The PDK used here is ASAP7 with modified .lib files: the timing, capacitance and power values were changed, while the .lef, .gds and wire RC files are unchanged. All results below are for the modified .lib, and differ from what the original PDK gives.

**src/rtl/range_pkg.sv**
```systemverilog
// Shared types and constants for the range scheduler: FSM state encoding,
// default datapath width and the shortest window the RangeFinder can accept.
package range_pkg;

  typedef enum logic [1:0] {
    IDLE    = 2'd0,
    RUN     = 2'd1,
    CAPTURE = 2'd2,
    REJECT  = 2'd3
  } state_e;

  localparam int DEFAULT_WIDTH = 16;
  localparam int MIN_WIN       = 2;

endpackage

```
**src/rtl/rr_arbiter.sv**
```systemverilog
// Round-robin winner selection: searches last+1, last+2, ... with wrap-around
// and returns the first requesting index both one-hot and encoded.
module rr_arbiter #(
  parameter int NREQ = 4,
  parameter int IDW  = $clog2(NREQ)
) (
  input  logic [NREQ-1:0] req_i,
  input  logic [IDW-1:0]  last_i,
  output logic            any_o,
  output logic [IDW-1:0]  id_o,
  output logic [NREQ-1:0] gnt_o
);

  logic           found_s;
  logic [IDW-1:0] cand_s;

  // Rotating priority search starting just after the previous winner
  always_comb begin
    found_s = 1'b0;
    cand_s  = '0;
    id_o    = '0;
    gnt_o   = '0;
    for (int k = 1; k <= NREQ; k++) begin
      cand_s = IDW'((int'(last_i) + k) % NREQ);
      if (!found_s && req_i[cand_s]) begin
        found_s = 1'b1;
        id_o    = cand_s;
      end else begin
        found_s = found_s;
      end
    end
    if (found_s) begin
      gnt_o = NREQ'(1'b1) << id_o;
    end else begin
      gnt_o = '0;
    end
    any_o = found_s;
  end

endmodule

```
**src/rtl/range_scheduler.sv**
```systemverilog
// Time-shares one RangeFinder between NREQ requesters: round-robin pick,
// stream the window with go/finish framing, return the range tagged by ID.
module range_scheduler
  import range_pkg::*;
#(
  parameter int WIDTH = DEFAULT_WIDTH,
  parameter int NREQ  = 4,
  parameter int LENW  = 8,
  parameter int IDW   = $clog2(NREQ)
) (
  input  logic                       clock,
  input  logic                       reset,
  input  logic [NREQ-1:0]            req,
  input  logic [NREQ-1:0][LENW-1:0]  win_len,
  input  logic [NREQ-1:0][WIDTH-1:0] sample_in,
  output logic [NREQ-1:0]            grant,
  output logic [WIDTH-1:0]           rf_data_in,
  output logic                       rf_go,
  output logic                       rf_finish,
  input  logic [WIDTH-1:0]           rf_range,
  input  logic                       rf_error,
  output logic [WIDTH-1:0]           result,
  output logic [IDW-1:0]             result_id,
  output logic                       result_err,
  output logic                       result_valid
);

  state_e            state_q, state_d;
  logic [IDW-1:0]    id_q, id_d, last_q, last_d;
  logic [LENW-1:0]   len_q, len_d, cnt_q, cnt_d;
  logic [WIDTH-1:0]  result_q, result_d;
  logic [IDW-1:0]    rid_q, rid_d;
  logic              err_q, err_d, valid_q, valid_d;

  logic              win_any_s;
  logic [IDW-1:0]    win_id_s;
  logic [NREQ-1:0]   win_gnt_s;

  rr_arbiter #(.NREQ(NREQ), .IDW(IDW)) u_arb (
    .req_i  (req),
    .last_i (last_q),
    .any_o  (win_any_s),
    .id_o   (win_id_s),
    .gnt_o  (win_gnt_s)
  );

  // Next-state logic and the datapath-facing strobes decoded from state
  always_comb begin
    state_d    = state_q;
    id_d       = id_q;
    len_d      = len_q;
    cnt_d      = cnt_q;
    last_d     = last_q;
    result_d   = result_q;
    rid_d      = rid_q;
    err_d      = err_q;
    valid_d    = 1'b0;
    grant      = '0;
    rf_data_in = '0;
    rf_go      = 1'b0;
    rf_finish  = 1'b0;
    case (state_q)
      IDLE: begin
        if (win_any_s) begin
          id_d   = win_id_s;
          len_d  = win_len[win_id_s];
          last_d = win_id_s;
          cnt_d  = '0;
          // Short windows would raise go and finish together at the RangeFinder
          if (win_len[win_id_s] < LENW'(MIN_WIN)) begin
            state_d = REJECT;
          end else begin
            state_d = RUN;
          end
        end else begin
          state_d = IDLE;
        end
      end
      RUN: begin
        grant      = NREQ'(1'b1) << id_q;
        rf_data_in = sample_in[id_q];
        rf_go      = (cnt_q == '0);
        rf_finish  = (cnt_q == len_q - LENW'(1'b1));
        cnt_d      = cnt_q + LENW'(1'b1);
        if (rf_finish) begin
          state_d = CAPTURE;
        end else begin
          state_d = RUN;
        end
      end
      CAPTURE: begin
        result_d = rf_range;
        err_d    = rf_error;
        rid_d    = id_q;
        valid_d  = 1'b1;
        state_d  = IDLE;
      end
      REJECT: begin
        result_d = '0;
        err_d    = 1'b1;
        rid_d    = id_q;
        valid_d  = 1'b1;
        state_d  = IDLE;
      end
      default: begin
        state_d = IDLE;
      end
    endcase
  end

  // State, pointer and registered result group
  always_ff @(posedge clock) begin
    if (reset) begin
      state_q  <= IDLE;
      id_q     <= '0;
      len_q    <= '0;
      cnt_q    <= '0;
      last_q   <= IDW'(NREQ - 1);
      result_q <= '0;
      rid_q    <= '0;
      err_q    <= 1'b0;
      valid_q  <= 1'b0;
    end else begin
      state_q  <= state_d;
      id_q     <= id_d;
      len_q    <= len_d;
      cnt_q    <= cnt_d;
      last_q   <= last_d;
      result_q <= result_d;
      rid_q    <= rid_d;
      err_q    <= err_d;
      valid_q  <= valid_d;
    end
  end

  assign result       = result_q;
  assign result_id    = rid_q;
  assign result_err   = err_q;
  assign result_valid = valid_q;

  logic unused_s;
  assign unused_s = ^win_gnt_s;

endmodule

```
**config.mk**
```make
export PLATFORM = asap7
export DESIGN_NAME = range_scheduler
export DESIGN_NICKNAME = d
export VERILOG_FILES = /design/src/rtl/range_pkg.sv /design/src/rtl/rr_arbiter.sv /design/src/rtl/range_scheduler.sv
export SDC_FILE = /design/constraint.sdc
export NUM_CORES = 1
export LEC_CHECK = 0
export BC_NLDM_LIB_FILES = /design/modified/asap7sc7p5t_AO_RVT_FF_nldm_211120.lib /design/modified/asap7sc7p5t_INVBUF_RVT_FF_nldm_220122.lib /design/modified/asap7sc7p5t_OA_RVT_FF_nldm_211120.lib /design/modified/asap7sc7p5t_SIMPLE_RVT_FF_nldm_211120.lib /design/modified/asap7sc7p5t_SEQ_RVT_FF_nldm_220123.lib
export BUFFER_PORTS_ARGS = -buffer_cell BUFx2_ASAP7_75t_R
export CAP_MARGIN = 0
export CORE_MARGIN = 0.75
export CORE_UTILIZATION = 54
export CORNER = BC
export DETAILED_ROUTE_END_ITERATION = 10
export PLACE_DENSITY_LB_ADDON = 0.1
export SLEW_MARGIN = 20
export SYNTH_ARGS = -nofsm -noshare
export SYNTH_HDL_FRONTEND = slang
export SYNTH_SLANG_ARGS = --single-unit
```
**constraint.sdc**
```tcl
# times in ps, capacitances in fF
create_clock -name clock -period 230 [get_ports clock]
set_input_delay 46 -clock clock [delete_from_list [all_inputs] [get_ports clock]]
set_output_delay 46 -clock clock [all_outputs]
set_load 1 [all_outputs]
```
**asap7_excerpts/config.mk**
```make
# From asap7/config.mk (excerpt)
# A value set with ?= is a default, which the design's own settings replace.
export DONT_USE_CELLS          = *x1p*_ASAP7* *xp*_ASAP7*
export DONT_USE_CELLS          += SDF* ICG*
export IO_PLACER_H             ?= M4
export IO_PLACER_V             ?= M5
export PLACE_DENSITY ?= 0.60
export MIN_ROUTING_LAYER       ?= M2
export MIN_CLK_ROUTING_LAYER   ?= M4
export MAX_ROUTING_LAYER       ?= M7
```
**asap7_excerpts/tech.lef**
```lef
# From asap7/lef/asap7_tech_1x_201209.lef (excerpt)
LAYER M2
  TYPE ROUTING ;
  DIRECTION HORIZONTAL ;
  WIDTH 0.018 ;
  PITCH 0.045 0.036 ;
END M2
LAYER M3
  TYPE ROUTING ;
  DIRECTION VERTICAL ;
  PITCH 0.036 ;
  WIDTH 0.018 ;
END M3
LAYER M4
  TYPE ROUTING ;
  DIRECTION HORIZONTAL ;
  PITCH 0.048 ;
  WIDTH 0.024 ;
END M4
LAYER M5
  TYPE ROUTING ;
  DIRECTION VERTICAL ;
  PITCH 0.048 ;
  WIDTH 0.024 ;
END M5
LAYER M6
  TYPE ROUTING ;
  DIRECTION HORIZONTAL ;
  PITCH 0.064 ;
  WIDTH 0.032 ;
END M6
LAYER M7
  TYPE ROUTING ;
  DIRECTION VERTICAL ;
  PITCH 0.064 ;
  WIDTH 0.032 ;
  TYPE ROUTING ;
  DIRECTION VERTICAL ;
END M7
# From asap7/lef/asap7sc7p5t_28_R_1x_220121a.lef (excerpt)
SITE asap7sc7p5t
  CLASS CORE ;
  SIZE 0.054 BY 0.270 ;
END asap7sc7p5t
```
**asap7_excerpts/setRC.tcl**
```tcl
# From asap7/setRC.tcl (excerpt)
# kohm/um and fF/um, for estimates until the routed wires are extracted.
set_layer_rc -layer M2 -resistance 4.62311E-02 -capacitance 1.84542E-01
set_layer_rc -layer M3 -resistance 3.63251E-02 -capacitance 1.53955E-01
set_layer_rc -layer M4 -resistance 2.03083E-02 -capacitance 1.89434E-01
set_layer_rc -layer M5 -resistance 1.93005E-02 -capacitance 1.71593E-01
set_layer_rc -layer M6 -resistance 1.18619E-02 -capacitance 1.76146E-01
set_layer_rc -layer M7 -resistance 1.25311E-02 -capacitance 1.47030E-01
set_wire_rc -signal -resistance 3.23151E-02 -capacitance 1.73323E-01
set_wire_rc -clock -resistance 5.13971E-02 -capacitance 1.44549E-01
```
**asap7_excerpts/modified/cells.lib**
```liberty
/* modified .lib: these are not the original PDK's values */
/* An excerpt, not the whole library; the values are the modified ones that the flow read. Cells:
   for some kinds of gate, the type with the most total area after synthesis of the first run. It
   also covers part of the worst setup path after synthesis of the first run. Delay tables are given
   for some arcs of that path, cut to the rows and columns near its slews and loads. The other
   tables are samples, cut to their first index points. Units and nominal conditions, the same in
   each file, are given once. Other cells, attributes and tables are omitted. */
/* /design/modified/asap7sc7p5t_AO_RVT_FF_nldm_211120.lib (modified) */
library (asap7sc7p5t_AO_RVT_FF_nldm_211120) {
  delay_model : table_lookup;
  capacitive_load_unit (1,ff);
  leakage_power_unit : "1pW";
  time_unit : "1ps";
  voltage_unit : "1V";
  input_threshold_pct_fall : 50;
  input_threshold_pct_rise : 50;
  nom_voltage : 0.77;
  output_threshold_pct_fall : 50;
  output_threshold_pct_rise : 50;
  slew_lower_threshold_pct_fall : 10;
  slew_lower_threshold_pct_rise : 10;
  slew_upper_threshold_pct_fall : 90;
  slew_upper_threshold_pct_rise : 90;
  lu_table_template (delay_template_7x7_x1) {
    variable_1 : input_net_transition;
    variable_2 : total_output_net_capacitance;
  }
  cell (AO21x1_ASAP7_75t_R) {
    area : 0.08748;
    leakage_power () {
      value : 66.4322;
    }
    pin (Y) {
      direction : output;
      function : "(A1 * A2) + (B)";
      max_capacitance : 46.08;
      timing () {
        related_pin : "A1";
        timing_sense : positive_unate;
        timing_type : combinational;
        cell_fall (delay_template_7x7_x1) {
          index_1 ("5, 10, 20");
          index_2 ("0.72, 1.44");
          values ( \
            "7.69883, 8.87819", \
            "8.50478, 9.68344", \
            "10.058, 11.2463" \
          );
        }
      }
    }
    pin (A1) {
      direction : input;
      capacitance : 0.440206;
      rise_capacitance : 0.440206;
      fall_capacitance : 0.434234;
    }
    pin (A2) {
      direction : input;
      capacitance : 0.450263;
      rise_capacitance : 0.450263;
      fall_capacitance : 0.450141;
    }
    pin (B) {
      direction : input;
      capacitance : 0.450469;
      rise_capacitance : 0.445041;
      fall_capacitance : 0.450469;
    }
  }
}
/* /design/modified/asap7sc7p5t_INVBUF_RVT_FF_nldm_220122.lib (modified) */
library (asap7sc7p5t_INVBUF_RVT_FF_nldm_211120) {
  lu_table_template (delay_template_7x7_x1) {
    variable_1 : input_net_transition;
    variable_2 : total_output_net_capacitance;
  }
  power_lut_template (power_template_7x7_x1) {
    variable_1 : input_transition_time;
    variable_2 : total_output_net_capacitance;
  }
  cell (BUFx2_ASAP7_75t_R) {
    area : 0.0729;
    leakage_power () {
      value : 46.0987;
    }
    pin (Y) {
      direction : output;
      function : "A";
      max_capacitance : 92.16;
      timing () {
        related_pin : "A";
        timing_sense : positive_unate;
        timing_type : combinational;
        cell_rise (delay_template_7x7_x1) {
          index_1 ("5, 10");
          index_2 ("1.44, 2.88");
          values ( \
            "9.36809, 11.0564", \
            "10.4938, 12.1778" \
          );
        }
      }
      internal_power () {
        related_pin : "A";
        rise_power (power_template_7x7_x1) {
          index_1 ("5, 10");
          index_2 ("1.44, 2.88, 5.76");
          values ( \
            "0.238825, 0.249724, 0.261292", \
            "0.231677, 0.241167, 0.252179" \
          );
        }
      }
    }
    pin (A) {
      direction : input;
      capacitance : 0.530879;
      rise_capacitance : 0.530879;
      fall_capacitance : 0.53057;
    }
  }
  cell (INVx1_ASAP7_75t_R) {
    area : 0.04374;
    leakage_power () {
      value : 20.8744;
    }
    pin (Y) {
      direction : output;
      function : "!A";
      max_capacitance : 46.08;
      timing () {
        related_pin : "A";
        timing_sense : negative_unate;
        timing_type : combinational;
        cell_rise (delay_template_7x7_x1) {
          index_1 ("5, 10, 20");
          index_2 ("0.72, 1.44, 2.88");
          values ( \
            "4.37585, 6.03971, 9.29781", \
            "5.62111, 7.45655, 10.7", \
            "7.38339, 9.82141, 13.6632" \
          );
        }
      }
    }
    pin (A) {
      direction : input;
      capacitance : 0.55381;
      rise_capacitance : 0.553779;
      fall_capacitance : 0.55381;
    }
  }
}
/* /design/modified/asap7sc7p5t_OA_RVT_FF_nldm_211120.lib (modified) */
library (asap7sc7p5t_OA_RVT_FF_nldm_211120) {
  lu_table_template (delay_template_7x7_x1) {
    variable_1 : input_net_transition;
    variable_2 : total_output_net_capacitance;
  }
  cell (OA211x2_ASAP7_75t_R) {
    area : 0.11664;
    leakage_power () {
      value : 54.935;
    }
    pin (Y) {
      direction : output;
      function : "(A1 * B * C) + (A2 * B * C)";
      max_capacitance : 92.16;
    }
    pin (A1) {
      direction : input;
      capacitance : 0.438344;
      rise_capacitance : 0.434678;
      fall_capacitance : 0.438344;
    }
    pin (A2) {
      direction : input;
      capacitance : 0.462039;
      rise_capacitance : 0.461754;
      fall_capacitance : 0.462039;
    }
    pin (B) {
      direction : input;
      capacitance : 0.353984;
      rise_capacitance : 0.353984;
      fall_capacitance : 0.348536;
    }
    pin (C) {
      direction : input;
      capacitance : 0.362281;
      rise_capacitance : 0.362281;
      fall_capacitance : 0.355705;
    }
  }
  cell (OA21x2_ASAP7_75t_R) {
    area : 0.10206;
    pin (Y) {
      direction : output;
      function : "(A1 * B) + (A2 * B)";
      max_capacitance : 92.16;
      timing () {
        related_pin : "A2";
        timing_sense : positive_unate;
        timing_type : combinational;
        cell_fall (delay_template_7x7_x1) {
          index_1 ("5, 10");
          index_2 ("1.44, 2.88, 5.76");
          values ( \
            "13.3437, 15.3069, 18.5645", \
            "14.4474, 16.3703, 19.625" \
          );
        }
      }
    }
    pin (A1) {
      direction : input;
      capacitance : 0.500869;
      rise_capacitance : 0.494197;
      fall_capacitance : 0.500869;
    }
    pin (A2) {
      direction : input;
      capacitance : 0.525277;
      rise_capacitance : 0.525277;
      fall_capacitance : 0.525221;
    }
    pin (B) {
      direction : input;
      capacitance : 0.51542;
      rise_capacitance : 0.51542;
      fall_capacitance : 0.509694;
    }
  }
}
/* /design/modified/asap7sc7p5t_SIMPLE_RVT_FF_nldm_211120.lib (modified) */
library (asap7sc7p5t_SIMPLE_RVT_FF_nldm_250407) {
  lu_table_template (delay_template_7x7) {
    variable_1 : input_net_transition;
    variable_2 : total_output_net_capacitance;
  }
  power_lut_template (power_template_7x7) {
    variable_1 : input_transition_time;
    variable_2 : total_output_net_capacitance;
  }
  cell (AND2x2_ASAP7_75t_R) {
    area : 0.08748;
    cell_leakage_power : 85.9061;
    leakage_power () {
      value : 85.9061;
    }
    pin (Y) {
      direction : output;
      function : "(A * B)";
      max_capacitance : 92.16;
      timing () {
        related_pin : "A";
        timing_sense : positive_unate;
        timing_type : combinational;
        cell_rise (delay_template_7x7) {
          index_1 ("5, 10, 20");
          index_2 ("1.44, 2.88, 5.76");
          values ( \
            "8.50268, 9.9586, 12.4701", \
            "9.07021, 10.5247, 13.0329", \
            "10.0831, 11.5453, 14.0609" \
          );
        }
      }
      internal_power () {
        related_pin : "B";
        rise_power (power_template_7x7) {
          index_1 ("5, 10, 20");
          index_2 ("1.44, 2.88, 5.76");
          values ( \
            "0.381133, 0.39386, 0.406111", \
            "0.37537, 0.386495, 0.399984", \
            "0.368117, 0.374998, 0.389448" \
          );
        }
      }
    }
    pin (A) {
      direction : input;
      capacitance : 0.367593;
      rise_capacitance : 0.367593;
      fall_capacitance : 0.360253;
    }
    pin (B) {
      direction : input;
      capacitance : 0.375057;
      rise_capacitance : 0.37449;
      fall_capacitance : 0.375057;
    }
  }
  cell (NAND2x1_ASAP7_75t_R) {
    area : 0.08748;
    cell_leakage_power : 55.4973;
    leakage_power () {
      value : 55.4973;
    }
    pin (Y) {
      direction : output;
      function : "(!A) + (!B)";
      max_capacitance : 46.08;
    }
    pin (A) {
      direction : input;
      capacitance : 0.809235;
      rise_capacitance : 0.809235;
      fall_capacitance : 0.783983;
    }
    pin (B) {
      direction : input;
      capacitance : 0.810412;
      rise_capacitance : 0.809205;
      fall_capacitance : 0.810412;
    }
  }
  cell (NAND3x1_ASAP7_75t_R) {
    area : 0.16038;
    pin (Y) {
      direction : output;
      function : "(!A) + (!B) + (!C)";
      max_capacitance : 46.08;
      timing () {
        related_pin : "C";
        timing_sense : negative_unate;
        timing_type : combinational;
        cell_fall (delay_template_7x7) {
          index_1 ("5, 10, 20, 40");
          index_2 ("0.72, 1.44");
          values ( \
            "5.04289, 6.12164", \
            "5.63591, 6.76723", \
            "6.35599, 7.58285", \
            "7.18134, 8.60768" \
          );
        }
      }
    }
    pin (A) {
      direction : input;
      capacitance : 1.06551;
      rise_capacitance : 1.0622;
      fall_capacitance : 1.06551;
    }
    pin (B) {
      direction : input;
      capacitance : 1.03647;
      rise_capacitance : 1.03647;
      fall_capacitance : 1.00281;
    }
    pin (C) {
      direction : input;
      capacitance : 1.00006;
      rise_capacitance : 1.00006;
      fall_capacitance : 0.962782;
    }
  }
  cell (NOR2x1_ASAP7_75t_R) {
    area : 0.08748;
    cell_leakage_power : 44.9554;
    leakage_power () {
      value : 44.9554;
    }
    pin (Y) {
      direction : output;
      function : "(!A * !B)";
      max_capacitance : 46.08;
    }
    pin (A) {
      direction : input;
      capacitance : 0.91513;
      rise_capacitance : 0.88431;
      fall_capacitance : 0.91513;
    }
    pin (B) {
      direction : input;
      capacitance : 0.92752;
      rise_capacitance : 0.92752;
      fall_capacitance : 0.925873;
    }
  }
  cell (NOR2x2_ASAP7_75t_R) {
    area : 0.1458;
    pin (Y) {
      direction : output;
      function : "(!A * !B)";
      max_capacitance : 92.16;
      timing () {
        related_pin : "B";
        timing_sense : negative_unate;
        timing_type : combinational;
        cell_rise (delay_template_7x7) {
          index_1 ("10, 20");
          index_2 ("1.44, 2.88");
          values ( \
            "5.16144, 6.60986", \
            "6.38769, 8.30629" \
          );
        }
      }
    }
    pin (A) {
      direction : input;
      capacitance : 1.77098;
      rise_capacitance : 1.71258;
      fall_capacitance : 1.77098;
    }
    pin (B) {
      direction : input;
      capacitance : 1.87033;
      rise_capacitance : 1.87033;
      fall_capacitance : 1.86678;
    }
  }
  cell (OR2x2_ASAP7_75t_R) {
    area : 0.08748;
    cell_leakage_power : 84.3712;
    leakage_power () {
      value : 84.3712;
    }
    pin (Y) {
      direction : output;
      function : "(A) + (B)";
      max_capacitance : 92.16;
    }
    pin (A) {
      direction : input;
      capacitance : 0.505225;
      rise_capacitance : 0.49413;
      fall_capacitance : 0.505225;
    }
    pin (B) {
      direction : input;
      capacitance : 0.503397;
      rise_capacitance : 0.503397;
      fall_capacitance : 0.502894;
    }
  }
  cell (OR5x1_ASAP7_75t_R) {
    area : 0.11664;
    pin (Y) {
      direction : output;
      function : "(A) + (B) + (C) + (D) + (E)";
      max_capacitance : 46.08;
      timing () {
        related_pin : "D";
        timing_sense : positive_unate;
        timing_type : combinational;
        cell_fall (delay_template_7x7) {
          index_1 ("5, 10, 20");
          index_2 ("1.44, 2.88, 5.76");
          values ( \
            "19.1465, 22.0344, 26.7911", \
            "19.6702, 22.5508, 27.3128", \
            "20.596, 23.4749, 28.2378" \
          );
        }
      }
    }
    pin (A) {
      direction : input;
      capacitance : 0.499259;
      rise_capacitance : 0.499259;
      fall_capacitance : 0.497584;
    }
    pin (B) {
      direction : input;
      capacitance : 0.459781;
      rise_capacitance : 0.449754;
      fall_capacitance : 0.459781;
    }
    pin (C) {
      direction : input;
      capacitance : 0.458017;
      rise_capacitance : 0.447504;
      fall_capacitance : 0.458017;
    }
    pin (D) {
      direction : input;
      capacitance : 0.458374;
      rise_capacitance : 0.447044;
      fall_capacitance : 0.458374;
    }
    pin (E) {
      direction : input;
      capacitance : 0.494251;
      rise_capacitance : 0.4822;
      fall_capacitance : 0.494251;
    }
  }
  cell (XNOR2x2_ASAP7_75t_R) {
    area : 0.16038;
    cell_leakage_power : 155.909;
    leakage_power () {
      value : 155.909;
    }
    pin (Y) {
      direction : output;
      function : "(A * B) + (!A * !B)";
      max_capacitance : 92.16;
    }
    pin (A) {
      direction : input;
      capacitance : 0.790035;
      rise_capacitance : 0.785356;
      fall_capacitance : 0.790035;
    }
    pin (B) {
      direction : input;
      capacitance : 0.740468;
      rise_capacitance : 0.740468;
      fall_capacitance : 0.670298;
    }
  }
  cell (XOR2x2_ASAP7_75t_R) {
    area : 0.16038;
    pin (Y) {
      direction : output;
      function : "(A * !B) + (!A * B)";
      max_capacitance : 92.16;
      timing () {
        related_pin : "B";
        timing_sense : non_unate;
        timing_type : combinational;
        cell_rise (delay_template_7x7) {
          index_1 ("10, 20, 40, 80");
          index_2 ("1.44, 2.88, 5.76");
          values ( \
            "25.3921, 28.0178, 32.4869", \
            "28.3523, 30.9757, 35.4471", \
            "32.7811, 35.3928, 39.8584", \
            "39.2371, 41.8523, 46.3264" \
          );
        }
      }
    }
    pin (A) {
      direction : input;
      capacitance : 0.726953;
      rise_capacitance : 0.670665;
      fall_capacitance : 0.726953;
    }
    pin (B) {
      direction : input;
      capacitance : 0.78967;
      rise_capacitance : 0.78967;
      fall_capacitance : 0.784896;
    }
  }
}
/* /design/modified/asap7sc7p5t_SEQ_RVT_FF_nldm_220123.lib (modified) */
library (asap7sc7p5t_SEQ_RVT_FF_nldm_220123) {
  lu_table_template (delay_template_7x7) {
    variable_1 : input_net_transition;
    variable_2 : total_output_net_capacitance;
  }
  power_lut_template (passive_power_template_7x1) {
    variable_1 : input_transition_time;
  }
  cell (DFFHQNx1_ASAP7_75t_R) {
    area : 0.2916;
    leakage_power () {
      value : 81.3769;
    }
    pin (QN) {
      direction : output;
      function : "IQN";
      max_capacitance : 46.08;
      timing () {
        related_pin : "CLK";
        timing_sense : non_unate;
        timing_type : rising_edge;
        cell_rise (delay_template_7x7) {
          index_1 ("5, 10, 20");
          index_2 ("1.44, 2.88, 5.76, 11.52");
          values ( \
            "37.4571, 42.9582, 52.166, 68.2839", \
            "39.0055, 44.5129, 53.7414, 69.8725", \
            "41.6373, 47.1374, 56.3467, 72.4633" \
          );
        }
      }
    }
    pin (CLK) {
      direction : input;
      capacitance : 0.454149;
      rise_capacitance : 0.450181;
      fall_capacitance : 0.454149;
      internal_power () {
        when : "(!D * !QN)";
        fall_power (passive_power_template_7x1) {
          index_1 ("5, 10, 20");
          values ( \
            "0.795632, 0.78921, 0.783494" \
          );
        }
      }
    }
    pin (D) {
      direction : input;
      capacitance : 0.540574;
      rise_capacitance : 0.540574;
      fall_capacitance : 0.538753;
    }
    ff (IQN,IQNN) {
      clocked_on : "CLK";
      next_state : "!D";
    }
  }
}
```
The following results are with the modified .lib, not the original.
; Use of the excerpt's cells after synthesis of the first run
[synth_cell_usage]
columns = cell, count, area_um2
row1 = DFFHQNx1, 42, 12.247
row2 = BUFx2, 67, 4.884
row3 = AND2x2, 54, 4.724
row4 = AO21x1, 47, 4.112
row5 = OA211x2, 34, 3.966
row6 = NAND2x1, 25, 2.187
row7 = INVx1, 43, 1.881
row8 = OR2x2, 21, 1.837
row9 = OA21x2, 10, 1.021
row10 = NOR2x1, 8, 0.700
row11 = XNOR2x2, 4, 0.642
row12 = OR5x1, 3, 0.350
row13 = NAND3x1, 2, 0.321
row14 = XOR2x2, 2, 0.321
row15 = NOR2x2, 1, 0.146
row16 = other types (14), 79, 8.719
row17 = total, 442, 48.056

; Worst setup path after synthesis of the first run, arc by arc
; No wires, ideal clock.
[synth_launch]
kind = flip-flop to output port
launch_clock_arrival_ps = 0.0
[synth_arcs]
columns = cell, pins, edges, input_transition_ps, fanout, load_cap_fF, arc_delay_ps, t_out_ps
row1 = DFFHQNx1, CLK to QN, rise to rise, 0.0, 5, 3.75, 44.2, 44.2
row2 = XOR2x2, B to Y, rise to rise, 31.0, 3, 2.08, 32.0, 76.1
row3 = NAND3x1, C to Y, rise to fall, 11.2, 1, 0.43, 5.3, 81.4
row4 = AO21x1, A1 to Y, fall to fall, 8.3, 1, 0.53, 7.9, 89.3
row5 = OA21x2, A2 to Y, fall to fall, 3.7, 1, 0.46, 11.7, 101.0
row6 = OR5x1, D to Y, fall to fall, 4.5, 2, 2.32, 20.9, 121.9
row7 = NOR2x2, B to Y, fall to rise, 11.1, 2, 1.49, 5.3, 127.2
[synth_capture]
t_arrival_ps = 127.2
required_time_ps = 184.0
setup_slack_ps = 56.8

The following results are with the modified .lib, not the original.
==> results by group, run 1 <==
Min path
  – End of the worst hold path: result[10]
  – Hold Startpoint: rf_range[10]
  – Hold Path Class: input port to register
  – Hold Path Stages: 2

Clock network
  – PostCTS Resize Cnt: 0
  – Longest Clk Path Bufs: 2
  – CTS tree: done
  – H-tree Lvls: 2
  – Clock buffer count from CTS: 5
  – CTS root buf: BUFx2
  – TritonCTS Sinks: 42
  – Hold-fix buffer count after cts: 0
  – Postcts setup bufs: 0
  – Worst-Skew Late Latency: approximately 29 ps
  – Worst-path clk slew: about 22 ps

STA
  – Setup Skew: ~3.2 ps
  – Max_slew headroom: 73.2%
  – Fmax: 4.47 GHz
  – Final hold vios: 0
  – WHS: about 17 ps
  – Post-route setup TNS: 0 ps
  – RSZ-0062 raised after global routing: no
  – Worst-Margin Slew: roughly 86 ps
  – Post-layout minimum cycle time: approximately 220 ps
  – Final period utilization: 97.3%
  – Final setup viols: 0
  – Final worst slack: 6.23 ps
  – Slew Limit Fails: 0

Critical path
  – Setup CP Type: register to primary output
  – Crit path DAT: roughly 180 ps
  – CP Launch Type: register
  – Critical path fanouts, max: 5
  – Largest delay share family, worst path: flip-flops
  – Reg2Reg Setup Slack: ~68 ps
  – Worst Path Buf+Inv: 1
  – Critical path, cell by cell: XOR2x2 -> NAND3x1 -> AO21x1 -> OA21x2 -> OR5x1 -> NOR2x2 -> BUFx2
  – CP max-delay cell: DFFHQNx1
  – Worst Reg-to-Reg Cells: 7
  – FF-to-FF End: state_q[1]
  – Crit path capture type: primary output
  – Reg2reg start: last_q[0]
  – Worst EP required: 184 ps
  – Critical path's largest stage delay: approximately 52 ps

Drt
  – Drt first pass iters: 4
  – ANT nets after route: 0
  – DR vias: 4076
  – Vias per cell: 6.66
  – Post-Route WL: 1060 um
  – DRC: 0
  – WL/cell: 1.73 um
  – Iteration-0 DRC count of the detailed router: 156

Global routing
  – Largest net degree at the start of global routing: 36
  – Vias in the first global route: 3819
  – First-pass GRT wire length: 1710 um
  – Grt total ovfl: 0
  – GRT Util Overall: between 10% and 20%

Finish
  – Fillers: slightly below 500
  – Sequential cell area: roughly 12 um^2
  – Ant. Diodes: 0
  – Share of cells above drive strength 1: ~55%
  – Area Overhead vs Synth: 20.2%
  – Multi-input logic area: approximately 29 um^2
  – Layout Utilization: 67.0%
  – Final net count: about 660

Run
  – Total of max-cap violations: 0

Yosys
  – Synthesized instance count: ~440
  – Syn_nets: approximately 560
  – Synth unique cells: 29
  – Post-synthesis register bit count: 42
  – Post-synthesis sequential area ratio: 25.5%
  – YS warnings: 1
  – Post-Syn Area per Cell: 0.109 um^2
  – Synthesized cell area: 48.1 um^2

Place
  – Hpwl dp: 832 um
  – IO Port Bufs: between 150 and 200
  – DP Worst Slack: between 40 and 50 ps
  – Placer Congestion: 0.552

Pwr
  – VDD IR max: 0.00444 V
  – Power Density: roughly 15000 nW/um^2
  – Leakage power: 26.0 nW

Floorplan
  – Die height: 10.9 um
  – Io pins: around 160
  – # rows: 34
  – Core area: approximately 86 um^2
  – Total Die Area: around 120 um^2
  – Die W: 10.9 um
  – Initial Utilization: 55.7%

Outcome
  – Outcome: finished clean
through the flow:
| stage | total power, mW | instance area, um^2 | cells |
|---|---|---|---|
| floorplan | 0.653 | 48.1 | 442 |
| global placement | 0.699 | 56.8 | 604 |
| detailed placement | 0.703 | 56.8 | 604 |
| CTS | 0.865 | 57.8 | 612 |
| global route | 0.892 | 57.8 | 612 |
| finish | 0.864 | 57.8 | 612 |
cells in the final DEF, fill, tap and decap left out, types with 3 or more instances in the layout:
cell / instances
NAND2x1: 25
XNOR2x2: 4
AND2x2: 54
INVx1: 43
OAI21x1: 5
OA211x2: 34
OR3x1: 12
OR4x1: 4
BUFx2: 165
OR2x2: 21
AND3x1: 10
OA21x2: 10
DFFHQNx1: 42
NOR2x1: 8
AND4x1: 4
OR5x1: 3
AOI21x1: 9
BUFx3: 4
AO32x1: 25
AO21x1: 47
area by class of cell:
cell class	instances	share of cell area (%)
clock buffers	6	1.19
clock inverters	2	0.379
flip-flops and latches	42	21.2
multi-input cells	286	49.6
well taps	68	3.43
inverters	44	3.36
repair buffers	164	20.8
Yosys cell counts:
cell	number	area (um^2)
OR4x1	4	0.408
AND4x1	4	0.408
NAND3x1	2	0.321
AO32x1	25	2.92
AOI21x1	9	1.05
AOI221x1	1	0.204
BUFx3	2	0.175
OR2x2	21	1.84
BUFx2	67	4.88
XOR2x2	2	0.321
NOR2x2	1	0.146
OA21x2	10	1.02
OA211x2	34	3.97
INVx1	43	1.88
NOR2x1	8	0.700
AO21x1	47	4.11
INVx2	1	0.0583
AO221x1	1	0.146
BUFx6f	1	0.146
XNOR2x1	2	0.350
NAND2x1	25	2.19
OAI21x1	5	0.583
OR5x1	3	0.350
AOI211x1	2	0.350
AND2x2	54	4.72
DFFHQNx1	42	12.2
XNOR2x2	4	0.642
AND3x1	10	0.875
OR3x1	12	1.05
worst max path at each step:
| stage | slack [ps] | cells after the start | end | start |
|---|---|---|---|---|
| 6_report | 6 | 7 | rf_finish | cnt_q[2] |
| 5_1_grt | 2 | 7 | rf_finish | cnt_q[2] |
| 4_1_cts | 7 | 7 | rf_finish | cnt_q[2] |
| 3_5_place_dp | 41 | 7 | rf_finish | cnt_q[2] |
| 3_3_place_gp | 43 | 7 | rf_finish | cnt_q[2] |
| 2_1_floorplan | 57 | 6 | rf_finish | cnt_q[2] |
logic make-up (layout without fill, tap and decap cells):
family	after synthesis	after routing	share of synthesized area (%)
AOI/OAI and AO/OA	134	134	29.9
xor gates and xnor gates	8	8	2.73
buffers and inverters	114	216	14.9
DFF	42	42	25.5
and+or+nand+nor	144	144	27.1
where the power goes:
group / internal (mW) / switching, mW
clock: 0.0785 / 0.0948
combinational: 0.204 / 0.143
sequential: 0.328 / 0.0169
routing by layer:
layer  up-vias  global-route usage, %  routed length, um
M7           -                      0                  0
M6           0                      0                  0
M5           0                   3.53                 55
M4          71                   3.69                151
M3         289                   19.4                464
M2        2033                   24.7                388
M1        1683                      -                  -
state kept, by name, indices dropped and copies added, names as in the netlist:
signal / cells
len_q: 8
last_q: 2
result: 16
result_valid: 1
result_id: 2
cnt_q: 8
state_q: 2
result_err: 1
id_q: 2
Note: power is estimated with default switching activity, not from simulation.
==> run 2, diff against run 1 <==
--- a/config.mk
+++ b/config.mk
@@ -5,11 +5,12 @@
 export SDC_FILE = /design/constraint.sdc
 export NUM_CORES = 1
 export LEC_CHECK = 0
+export ABC_AREA = 1
 export BC_NLDM_LIB_FILES = /design/modified/asap7sc7p5t_AO_RVT_FF_nldm_211120.lib /design/modified/asap7sc7p5t_INVBUF_RVT_FF_nldm_220122.lib /design/modified/asap7sc7p5t_OA_RVT_FF_nldm_211120.lib /design/modified/asap7sc7p5t_SIMPLE_RVT_FF_nldm_211120.lib /design/modified/asap7sc7p5t_SEQ_RVT_FF_nldm_220123.lib
 export BUFFER_PORTS_ARGS = -buffer_cell BUFx2_ASAP7_75t_R
 export CAP_MARGIN = 0
 export CORE_MARGIN = 0.75
-export CORE_UTILIZATION = 54
+export CORE_UTILIZATION = 36
 export CORNER = BC
 export DETAILED_ROUTE_END_ITERATION = 10
 export PLACE_DENSITY_LB_ADDON = 0.1
The following results are with the modified .lib, not the original.
==> run 2 against run 1 <==
Net effect: setup slack improved by 1.7 ps; power increased by 110%; via count increased by 1.4%; synthesized area increased by 3.2%; combinational power increased to 3.4 times the previous value; hold slack improved by 0.44 ps; register-to-register slack got worse by 25 ps; sequential power increased by 21%; sequential share of layout area decreased by 1.4 points; critical path type unchanged; critical endpoint unchanged.
==> results by group, run 2 <==
Yosys
  – Synthesized instance count: approximately 430
  – Share of synthesized cell area in full adder, half adder and majority cells: 0%
  – YS warnings: 1
  – Post-Syn Area per Cell: around 0.11 um^2
  – Async set-reset flop share out of synthesis: 0%
  – Simple-Gate Fraction of Synth Area: 20.6%
  – Post-synthesis register bit count: 42
  – Most used flip-flop cell after synthesis: DFFHQNx1
  – Most frequent cells after synthesis: INVx1 (56), NAND2x1 (43), DFFHQNx1 (42), AOI21x1 (41), BUFx2 (39)
  – Syn_nets: 553
  – Largest family of logic cells by synthesized area: compound AO/OA/AOI/OAI gates
  – Area leader, netlist: DFFHQNx1
  – Synth unique cells: 29
  – Post-synthesis sequential area ratio: 24.7%
  – Most frequent cell after synthesis: INVx1
  – Complex-gate fraction of the synthesized area: 40.1%
  – Area contributors post-synth: DFFHQNx1 (25%), AOI21x1 (9.6%), AO22x1 (9.0%), NAND2x1 (7.6%), OA21x2 (6.6%)
  – Xor/xnor cell area share of the yosys netlist: 2.59%
  – Synthesized cell area: 49.6 um^2
  – Yosys top cell area share: around 25%

Critical path
  – Worst Reg-to-Reg Cells: 12
  – Setup CP Type: register to primary output
  – Worst Path Buf+Inv: 2
  – Critical path, cell by cell: AND3x1 -> AND2x2 -> AND3x1 -> INVx1 -> NAND2x1 -> XOR2x2 -> AND4x1 -> BUFx2
  – Worst EP required: 184 ps
  – Critical path origin: len_q[1]
  – Critical path's largest stage delay: 47 ps
  – Reg2reg start: last_q[1]
  – Crit path DAT: 176 ps
  – Cell with the most instances on the worst path: AND3x1
  – CP Depth: 8
  – CP Launch Type: register
  – Largest delay share family, worst path: simple AND/OR/NAND/NOR gates
  – Critical path fanouts, max: 4
  – CP max-delay cell: DFFHQNx1
  – Crit path capture type: primary output

Floorplan
  – Initial Utilization: 36.4%
  – Die height: around 13 um
  – Total Die Area: 175 um^2
  – Die W: 13.2 um
  – # rows: between 40 and 50
  – Io pins: 161
  – Core area: about 140 um^2

Clock network
  – Longest Clk Path Bufs: 2
  – TritonCTS Sinks: 42
  – Hold-fix buffer count after cts: 0
  – Postcts setup bufs: 0
  – CTS tree: done
  – H-tree Lvls: 2
  – CTS root buf: BUFx4
  – Worst-Skew Late Latency: 31 ps
  – Worst-path clk slew: 16 ps
  – Clock buffer count from CTS: 5
  – PostCTS Resize Cnt: 0

Drt
  – ANT nets after route: 0
  – Iteration-0 DRC count of the detailed router: 70
  – WL/cell: 1.72 um
  – DRC: 0
  – Drt first pass iters: 3
  – DR vias: 4134
  – Vias per cell: 6.37
  – WL M2: around 460 um
  – M3 WL: 477 um
  – M4 WL: 128 um
  – Post-Route WL: 1120 um

Global routing
  – First-pass GRT wire length: 1850 um
  – Grt total ovfl: 0
  – Largest net degree at the start of global routing: 27
  – Vias in the first global route: 4010
  – GRT Util Overall: 7.88%

Min path
  – Hold Startpoint: rf_range[7]
  – Hold Path Stages: 2
  – Hold Path Class: input port to register

STA
  – Final hold vios: 0
  – Fmax: 4.50 GHz
  – RSZ-0062 raised after global routing: no
  – Final setup viols: 0
  – Post-layout minimum cycle time: 222 ps
  – WHS: 17.5 ps
  – Post-route setup TNS: 0 ps
  – Final period utilization: 96.5%
  – Setup Skew: 2.04 ps
  – Max_slew headroom: 75.3%
  – Worst-Margin Slew: 79.1 ps
  – Slew Limit Fails: 0

Outcome
  – Outcome: finished clean

Finish
  – Ant. Diodes: 0
  – Most frequent cells in the layout: BUFx2 (160), INVx1 (56), NAND2x1 (43)
  – Layout Utilization: 45.5%
  – Area Overhead vs Synth: 24.7%
  – Largest register FFs: 16
  – Commonest non-fill, non-tap cell in the layout: BUFx2
  – Final net count: 681
  – Share of cells above drive strength 1: 43.5%
  – Final instance area: 61.8 um^2
  – Fillers: 737

Pwr
  – Leakage power: 24.4 nW
  – Power Density: between 20000 and 30000 nW/um^2
  – VDD IR max: 0.00799 V

Place
  – IO Port Bufs: 160
  – Placer Congestion: ~0.56
  – Placed cell areas: 60.8 um^2
  – Hpwl dp: 916 um

Run
  – Total of max-cap violations: 0
==> run 2: report_power, final <==
group | total [mW] | leakage [nW] | internal (mW) | switching (mW)
clock network | 0.202 | 0.489 | 0.103 | 0.0988
registers | 0.419 | 3.69 | 0.381 | 0.0378
logic | 1.18 | 20.2 | 0.522 | 0.658
==> run 2: through the flow <==
step,cells,setup WS [ps],power (mW)
after floorplan,434,51.8,1.47
after global placement,641,41.5,1.61
after detailed placement,641,39.8,1.62
after CTS,649,6.30,1.82
after global routing,649,1.16,1.90
final,649,7.97,1.80
==> run 2: cell type report <==
class                           count  area [um^2]  share of cell area (%)
Clock buffer                        6        0.831                    1.34
Clock inverter                      2        0.219                   0.354
Multi-Input combinational cell    290         31.4                    50.8
Inverter                           59         2.62                    4.24
Sequential cell                    42         12.2                    19.8
Timing Repair Buffer              164         12.0                    19.4
Tap cell                           86         2.51                    4.05
==> run 2: worst paths after layout <==
kind | to | slack (ps)
max | rf_finish | 8
min | result[7] | 18
max reg2reg | len_q[4] | 43
min reg2reg | result[11] | 35
==> run 2: kinds of logic after synthesis <==
kind of cell	after synthesis
buf+inv	102
simple gates	114
flops	42
xor+xnor	8
compound gates	168
==> run 2: per-layer routing <==
metal	vias up	global-route usage (%)	share of wire, %
M5	0	2.58	4.1
M3	254	14.2	43
M2	2085	19.2	42
M4	65	2.76	11
M1	1730	-	-
M7	-	0	0
M6	0	0	0
